$ cat src/rtl/decode_issue_buffer.sv
// decode_issue_buffer: decodes fetched instructions, resolves operands and queues them for issue.
// Ports: clk/rst (async, active-low), rdy (global enable), clr (flush); in_* fetch side;
// rs*_reg_pos/reg_* register-file lookup; rob_* ROB lookup and allocation; cdb_* result snoop;
// out_* head entry toward RS/LSB; count = buffered entries.
// Optional: ISSUE_BUF_BYPASS_EN lets an instruction entering an empty buffer appear on out_* in the same cycle.
module decode_issue_buffer #(
    parameter int DEPTH    = 4,
    parameter int CDB_NUM  = 2,
    parameter int TAG_W    = 5,
    parameter int OPENUM_W = 6
) (
    input  logic                     clk,
    input  logic                     rst,
    input  logic                     rdy,
    input  logic                     clr,
    input  logic                     in_valid,
    output logic                     in_ready,
    input  logic [31:0]              in_inst,
    input  logic [OPENUM_W-1:0]      in_openum,
    input  logic [31:0]              in_pc,
    input  logic                     in_pred_jump,
    input  logic                     in_rs_en,
    input  logic                     in_lsb_en,
    output logic [4:0]               rs1_reg_pos,
    output logic [4:0]               rs2_reg_pos,
    input  logic [31:0]              reg_rs1_val,
    input  logic [31:0]              reg_rs2_val,
    input  logic [TAG_W-1:0]         reg_rs1_tag,
    input  logic [TAG_W-1:0]         reg_rs2_tag,
    output logic [TAG_W-1:0]         rob_rs1_tag,
    output logic [TAG_W-1:0]         rob_rs2_tag,
    input  logic                     rob_rs1_ready,
    input  logic                     rob_rs2_ready,
    input  logic [31:0]              rob_rs1_val,
    input  logic [31:0]              rob_rs2_val,
    input  logic [TAG_W-1:0]         rob_next_pos,
    output logic                     rob_alloc,
    input  logic [CDB_NUM-1:0]       cdb_valid,
    input  logic [CDB_NUM*TAG_W-1:0] cdb_tag,
    input  logic [CDB_NUM*32-1:0]    cdb_val,
    output logic                     out_valid,
    input  logic                     out_ready,
    output logic [OPENUM_W-1:0]      out_openum,
    output logic [4:0]               out_rd,
    output logic [31:0]              out_rs1_val,
    output logic [TAG_W-1:0]         out_rs1_tag,
    output logic [31:0]              out_rs2_val,
    output logic [TAG_W-1:0]         out_rs2_tag,
    output logic [31:0]              out_imm,
    output logic [31:0]              out_pc,
    output logic                     out_pred_jump,
    output logic                     out_store,
    output logic [TAG_W-1:0]         out_rob_pos,
    output logic                     out_rs_en,
    output logic                     out_lsb_en,
    output logic [$clog2(DEPTH):0]   count
);
    localparam int PW = $clog2(DEPTH);
    localparam int CW = PW + 1;

    typedef struct packed {
        logic [OPENUM_W-1:0] op;
        logic [4:0]          rd;
        logic [31:0]         v1;
        logic [TAG_W-1:0]    t1;
        logic [31:0]         v2;
        logic [TAG_W-1:0]    t2;
        logic [31:0]         imm;
        logic [31:0]         pc;
        logic                pj;
        logic                st;
        logic [TAG_W-1:0]    rob;
        logic                rs;
        logic                lsb;
    } ent_t;

    // Returns {tag, val}; a pending tag picks up the lowest-index matching broadcast.
    function automatic logic [TAG_W+31:0] snoop(input logic [TAG_W-1:0] t, input logic [31:0] v);
        snoop = {t, v};
        for (int k = CDB_NUM - 1; k >= 0; k--)
            if (t != '0 && cdb_valid[k] && cdb_tag[k*TAG_W +: TAG_W] == t)
                snoop = {{TAG_W{1'b0}}, cdb_val[k*32 +: 32]};
    endfunction

    function automatic logic [TAG_W+31:0] resolve(input logic [TAG_W-1:0] t, input logic [31:0] rv,
                                                  input logic rr, input logic [31:0] bv);
        return (t == '0) ? {t, rv} : rr ? {{TAG_W{1'b0}}, bv} : snoop(t, 32'd0);
    endfunction

    ent_t             mem [DEPTH];
    ent_t             snp [DEPTH];
    ent_t             dec;
    ent_t             head_e;
    logic [DEPTH-1:0] vld;
    logic [PW-1:0]    head;
    logic [PW-1:0]    tail;
    logic             enq;
    logic             deq;
    logic             byp;
    logic             wr;
    logic             pop;
    logic [6:0]       opc;
    logic             is_i;
    logic             is_s;
    logic             is_b;
    logic             is_j;
    logic             is_u;

    assign rs1_reg_pos = in_inst[19:15];
    assign rs2_reg_pos = in_inst[24:20];
    assign rob_rs1_tag = reg_rs1_tag;
    assign rob_rs2_tag = reg_rs2_tag;

    assign opc  = in_inst[6:0];
    assign is_i = opc == 7'b0000011 || opc == 7'b0010011 || opc == 7'b1100111;
    assign is_s = opc == 7'b0100011;
    assign is_b = opc == 7'b1100011;
    assign is_j = opc == 7'b1101111;
    assign is_u = opc == 7'b0110111 || opc == 7'b0010111;

    always_comb begin
        dec = '0;
        dec.op = in_openum;
        dec.rd = (is_s || is_b) ? 5'd0 : in_inst[11:7];
        {dec.t1, dec.v1} = (is_j || is_u) ? '0 : resolve(reg_rs1_tag, reg_rs1_val, rob_rs1_ready, rob_rs1_val);
        {dec.t2, dec.v2} = (is_i || is_j || is_u) ? '0 : resolve(reg_rs2_tag, reg_rs2_val, rob_rs2_ready, rob_rs2_val);
        dec.imm = is_i ? {{20{in_inst[31]}}, in_inst[31:20]} :
                  is_s ? {{20{in_inst[31]}}, in_inst[31:25], in_inst[11:7]} :
                  is_b ? {{19{in_inst[31]}}, in_inst[31], in_inst[7], in_inst[30:25], in_inst[11:8], 1'b0} :
                  is_j ? {{11{in_inst[31]}}, in_inst[31], in_inst[19:12], in_inst[20], in_inst[30:21], 1'b0} :
                  is_u ? {in_inst[31:12], 12'b0} : 32'd0;
        dec.pc = in_pc;
        dec.pj = in_pred_jump;
        dec.st = is_s;
        dec.rob = rob_next_pos;
        dec.rs = in_rs_en;
        dec.lsb = in_lsb_en;
    end

    // Snooped view of every entry: feeds both the storage update and the head forwarding path.
    always_comb begin
        for (int i = 0; i < DEPTH; i++) begin
            snp[i] = mem[i];
            {snp[i].t1, snp[i].v1} = snoop(mem[i].t1, mem[i].v1);
            {snp[i].t2, snp[i].v2} = snoop(mem[i].t2, mem[i].v2);
        end
    end

    assign in_ready  = rst && rdy && !clr && (count < CW'(DEPTH));
    assign enq       = in_valid && in_ready;
    assign rob_alloc = enq;
`ifdef ISSUE_BUF_BYPASS_EN
    assign byp = enq && count == '0;
`else
    assign byp = 1'b0;
`endif
    assign out_valid = rdy && !clr && (vld[head] || byp);
    assign deq       = out_valid && out_ready;
    // A bypassed instruction consumed in the same cycle never occupies a slot.
    assign wr        = enq && !(byp && deq);
    assign pop       = deq && !byp;
    assign head_e    = byp ? dec : snp[head];

    assign {out_openum, out_rd, out_rs1_val, out_rs1_tag, out_rs2_val, out_rs2_tag, out_imm, out_pc,
            out_pred_jump, out_store, out_rob_pos, out_rs_en, out_lsb_en} = out_valid ? head_e : '0;

    always_ff @(posedge clk or negedge rst) begin
        if (!rst) begin
            head  <= '0;
            tail  <= '0;
            count <= '0;
            vld   <= '0;
            for (int i = 0; i < DEPTH; i++) mem[i] <= '0;
        end else if (rdy) begin
            if (clr) begin
                head  <= '0;
                tail  <= '0;
                count <= '0;
                vld   <= '0;
            end else begin
                for (int i = 0; i < DEPTH; i++) mem[i] <= snp[i];
                if (wr) begin
                    mem[tail] <= dec;
                    vld[tail] <= 1'b1;
                    tail      <= tail + PW'(1);
                end
                if (pop) begin
                    vld[head] <= 1'b0;
                    head      <= head + PW'(1);
                end
                count <= count + CW'(wr) - CW'(pop);
            end
        end
    end
endmodule

$ cat config.mk
export PLATFORM = asap7
export DESIGN_NAME = decode_issue_buffer
export DESIGN_NICKNAME = d
export VERILOG_FILES = /design/src/rtl/decode_issue_buffer.sv
export SDC_FILE = /design/constraint.sdc
export NUM_CORES = 2
export LEC_CHECK = 0
export ABC_AREA = 1
export BUFFER_PORTS_ARGS = -buffer_cell BUFx2_ASAP7_75t_R
export CORE_MARGIN = 1
export CORE_UTILIZATION = 62
export CORNER = BC
export DETAILED_ROUTE_END_ITERATION = 10
export PLACE_DENSITY = 0.8
export SLEW_MARGIN = 20
export SYNTH_ARGS = -nofsm -noshare
export SYNTH_HDL_FRONTEND = slang
export SYNTH_SLANG_ARGS = --single-unit
$ cat constraint.sdc
# times in ps, capacitances in fF
create_clock -name clk -period 490 [get_ports clk]
set_input_delay 147 -clock clk [delete_from_list [all_inputs] [get_ports clk]]
set_output_delay 147 -clock clk [all_outputs]
set_load 1 [all_outputs]
After elaboration in Yosys (flattened, before gate mapping):

Index checks and enable logic that the tools add are counted.

* reductions and logical operators: 76
* order comparisons: 8
* multiplexer cells: 56
* bitwise operators: 6
* add/sub/neg operators: 4
* equal/unequal tests: 28

Operators with widths (count)
* $mux W37: 26
* $bwmux W632: 1
* $mux W158: 4
* $mux W621: 1
* $bmux W158 S2: 1
* $demux W158 S2: 1
* $mux W32: 5
* $eq A5 B5 Y1: 20
* $logic_and A1 B1 Y1: 50
* $reduce_bool A5 Y1: 10
* $eq A7 B7 Y1 const B: 3
* $mux W4: 5
* $eq A7 B5 Y1 const B: 2
* $eq A7 B6 Y1 const B: 2
* $logic_not A5 Y1: 2
* $mux W2: 4
* $eq A7 B2 Y1 const B: 1
* $logic_or A1 B1 Y1: 7
* $ge A3 B3 Y1 const B: 2
* $lt A2 B3 Y1 const B: 2
* $not A2 Y3: 2
* $reduce_and A2 Y1: 3
* $mux W5: 1
* $add A2 B1 Y2 const B: 2
* 16 further kinds: 21

* flip-flop bits (word level): 643
* output and inout port bits: 184
* logic and storage cells: 234

Depth between registers and ports, before layout:

* depth in word-level cells: 11
* mapped depth: 12
* depth with buffers taken out: 11

Worst setup path after synthesis:

Ideal clock, no wire load.

* kind: input to output
* start: input cdb_tag[7]
* end: output out_rs2_val[12]
* path slack: 14.4 ps
* arrival: 328.6 ps
* buffers on the path: 3
* stages: 11
* path through: BUFx3 BUFx6f XNOR2x2 NOR2x1 NAND3x1 BUFx3 NOR3x1 OAI21x1 AOI21x1 NOR2x1 AOI21x1

* word-level cells in the longest chain between the ends: 8
* elaborated cells on any way between the ends: 20
* classes of those cells: 4 x eq/ne; 12 x mux; 4 x reduce/logical

RTL lines
* start, declared: line 39 `input logic [CDB_NUM*TAG_W-1:0] cdb_tag,`
* $eq A5 B5 Y1: line 81 `if (t != '0 && cdb_valid[k] && cdb_tag[k*TAG_W +: TAG_W] == t)`
* $logic_and A1 B1 Y1: line 81
* $mux W37 (2 in a row): line 81
* $bmux W158 S2 (*): line 162 `assign head_e = byp ? dec : snp[head];`
* $mux W158 (implied by the code) (*) (2 in a row): line 162
* $mux W158 (*): line 165 `out_pred_jump, out_store, out_rob_pos, out_rs_en, out_lsb_en} = out_valid ? head_e : '0;`
* end, declared: line 47 `output logic [31:0] out_rs2_val,`

Every way passes the cells marked *; elsewhere a longest branch is shown, timed or not. The select of a mux whose other input is x is not followed.

Worst setup path after layout:

* start: input cdb_tag[6]
* end: output out_rs1_val[18]

* word-level cells in the longest chain between the ends: 8
* elaborated cells on any way between the ends: 20
* classes of those cells: 4 x eq/ne; 12 x mux; 4 x reduce/logical

RTL lines
* $eq A5 B5 Y1: line 81
* $logic_and A1 B1 Y1: line 81
* $mux W37 (2 in a row): line 81
* $bmux W158 S2 (*): line 162
* $mux W158 (implied by the code) (*) (2 in a row): line 162
* $mux W158 (*): line 165
* end, declared: line 45 `output logic [31:0] out_rs1_val,`

Marks and branches as above.

==> run metrics <==
global-route wire length before repair=37940 um; Worst Reg2Reg Path Length in Cells=11; fin nets=8257; WL final=26260 um; clk root buf=BUFx8; peak supply drop=3885 uV; Die Area=0.001488 mm2; worst setup path endpoint=out_rs1_val[18]; sequential fraction of the synthesis area=29.40%; Clock power frac=18.9%; Max Clk Rate=1952 MHz; syn_area_per_cell=0.1291 um2; worst r2r src=head[0]; Net Sw Frac=42.34%; Startpoint Class=input pin; clk sink count=643; Area Growth Syn to Fin=19.07%; warnings from Yosys=1; Sw Pwr=0.003663 W; Internal=0.004989 W; failing checks=negative setup slack; largest net degree at the start of global routing=128; CTS HTree Levels=2; Reg2Reg Capture Point=count[1]; unique cell type count in the Yosys netlist=42; CP max FO=17; ANT cells=0; CTS tree=done; PwrDens=8765 mW/mm2; IO Port Bufs=483; layout cell share with drive strength beyond 1=26.93%; main flop type after synthesis=DFFASRHQNx1; via count=71540; GPL Wtd Cong=0.6458; vias per cell=8.595; unrepaired setup endpoints after global routing=yes; row cnt=135; Tmin final=512.3 ps; Post-Syn Area=829.2 um2; Reg power frac=31.8%; TNS Setup=-1093 ps; commonest cells after routing, fill and taps aside=AOI21x1 (1059), OAI21x1 (880), BUFx3 (814); CP arrival=365 ps; DRT antenna net count=0; Worst slew margin=3.450%; Util after Layout=74.20%; Initial DRT Pass Iterations=5; vias in the first global route=63380; hold crit path type=reg2reg; area of the core=0.001331 mm2; clock slew at reported path FFs=14 ps; Final WS setup=-22.35 ps; # setup viols final=74; fillers=6467; hpwl dp=18330 um; max_cap viols=0; TritonCTS Buffers=38; setup slack at placement=-29.01 ps; clock insertion delay at the later pin of the skew report=83 ps; r2r setup slk=139 ps; die height=38.57 um; Req. time, crit path=343 ps; Remaining Overflow, GRT=0; Slew Viols, Final=0; CTS Buffer Depth=3; Total Power=0.008653 W; post-synthesis instance total=6425; ys async rst share=100.0%; Remaining DRCs=0; Comb pwr share=49.4%; global-route usage over all layers=20.58%; num ports=484; flops & latches, synth=643; Die W=38.57 um; status=finished with violations; drt wl/cell=3.154 um; most common cell after layout, fill and taps aside=AOI21x1; CP Class=in2out; CP Capture Type=output pin; Worst Tran Pin Value=309.0 ps; Final Hold Violating Endpoints=0; CP startpoint=cdb_tag[6]; Initial Util=62.32%; iteration-0 DRC count of the detailed router=1524; Pleak=589.4 nW; Final Skew=10.88 ps; Final Cycle Share=104.6%
[stage by stage]
step	hold WS, ps	cells	cell area [um2]
floorplan	38.21	7067	857.2
global placement	39.31	8135	941.6
detailed placement	39.87	8135	941.6
CTS	40.02	8268	977.9
global route	41.45	8324	987.3
finish	40.31	8324	987.3
[power groups by stage]
stage	clock network (W)	registers (W)	logic, W
after floorplan	0	0.00269	0.00313
after global placement	0	0.00276	0.00397
after detailed placement	0	0.00277	0.00403
after CTS	0.00162	0.00274	0.00414
after global routing	0.00167	0.00277	0.00439
final	0.00163	0.00275	0.00427
[layer usage]
layer  up-vias  wire, um  global-route usage [%]
M7           -        23                  0.1526
M6           4        31                 0.02896
M5          32      1287                   5.763
M4         912      5077                   7.754
M3        7755     12900                   42.76
M2       38680      6939                   44.52
M1       24160         -                       -
[area by class of cell]
type / instances / area [um2] / area share [%]
Multi-Input combinational cell: 4759 / 526.6 / 53.34
Sequential cell: 643 / 243.7 / 24.69
Timing Repair Buffer: 1464 / 143.2 / 14.51
Tie cell: 643 / 28.12 / 2.849
Inverter: 407 / 18.57 / 1.881
Clock buffer: 46 / 13.19 / 1.337
Tap cell: 338 / 9.856 / 0.9983
Clock inverter: 24 / 3.922 / 0.3973
[worst min path at each step]
stage                  start  endpoint  slack, ps  cells after the start
finish              mem[229]  mem[229]         40                      1
global route        mem[387]  mem[387]         41                      1
detailed placement  mem[229]  mem[229]         40                      1
global placement    mem[387]  mem[387]         39                      1
floorplan           mem[387]  mem[387]         38                      1
CTS                 mem[229]  mem[229]         40                      1
[synth_stat cells (40+ instances only)]
cell | count | area (um2)
AND2x2 | 177 | 15.48
AO21x1 | 555 | 48.55
AO22x1 | 98 | 12.86
AOI21x1 | 1059 | 123.5
BUFx2 | 449 | 32.73
BUFx3 | 133 | 11.63
DFFASRHQNx1 | 643 | 243.7
INVx1 | 391 | 17.10
NAND2x1 | 583 | 51.00
NOR2x1 | 614 | 53.71
NOR3x1 | 324 | 51.96
OA21x2 | 164 | 16.74
OAI21x1 | 880 | 102.6
OAI22x1 | 76 | 11.08
OR3x1 | 40 | 3.499
XOR2x2 | 41 | 6.576
[critical path, stage by stage]
cell     delay, ps
BUFx4           22
XNOR2x2         23
NOR2x1          10
NAND2x2         16
BUFx6f          20
NOR3x1          25
OAI21x1         17
AOI21x1         10
NOR2x1          14
AOI21x1         11
BUFx3           18
[timing repair]
item	CTS	global route
hold buffers	0	0
pin swaps	171	77
cloned	11	4
setup endpoints to repair	158	148
gates resized for setup	293	57
setup buffers	53	51
[state kept, by name, indices dropped and copies added, names as in the netlist]
name,flops
count,3
mem,632
vld,4
tail,2
head,2
[cells by family after synthesis]
group / synth area share (%)
other cells: 0.005275
fa+ha+maj: 0.02462
simple gates: 22.55
xor+xnor: 1.416
buf+inv: 8.031
compound gates: 38.58
flops: 29.40
Note: power is estimated with default switching activity, not from simulation.
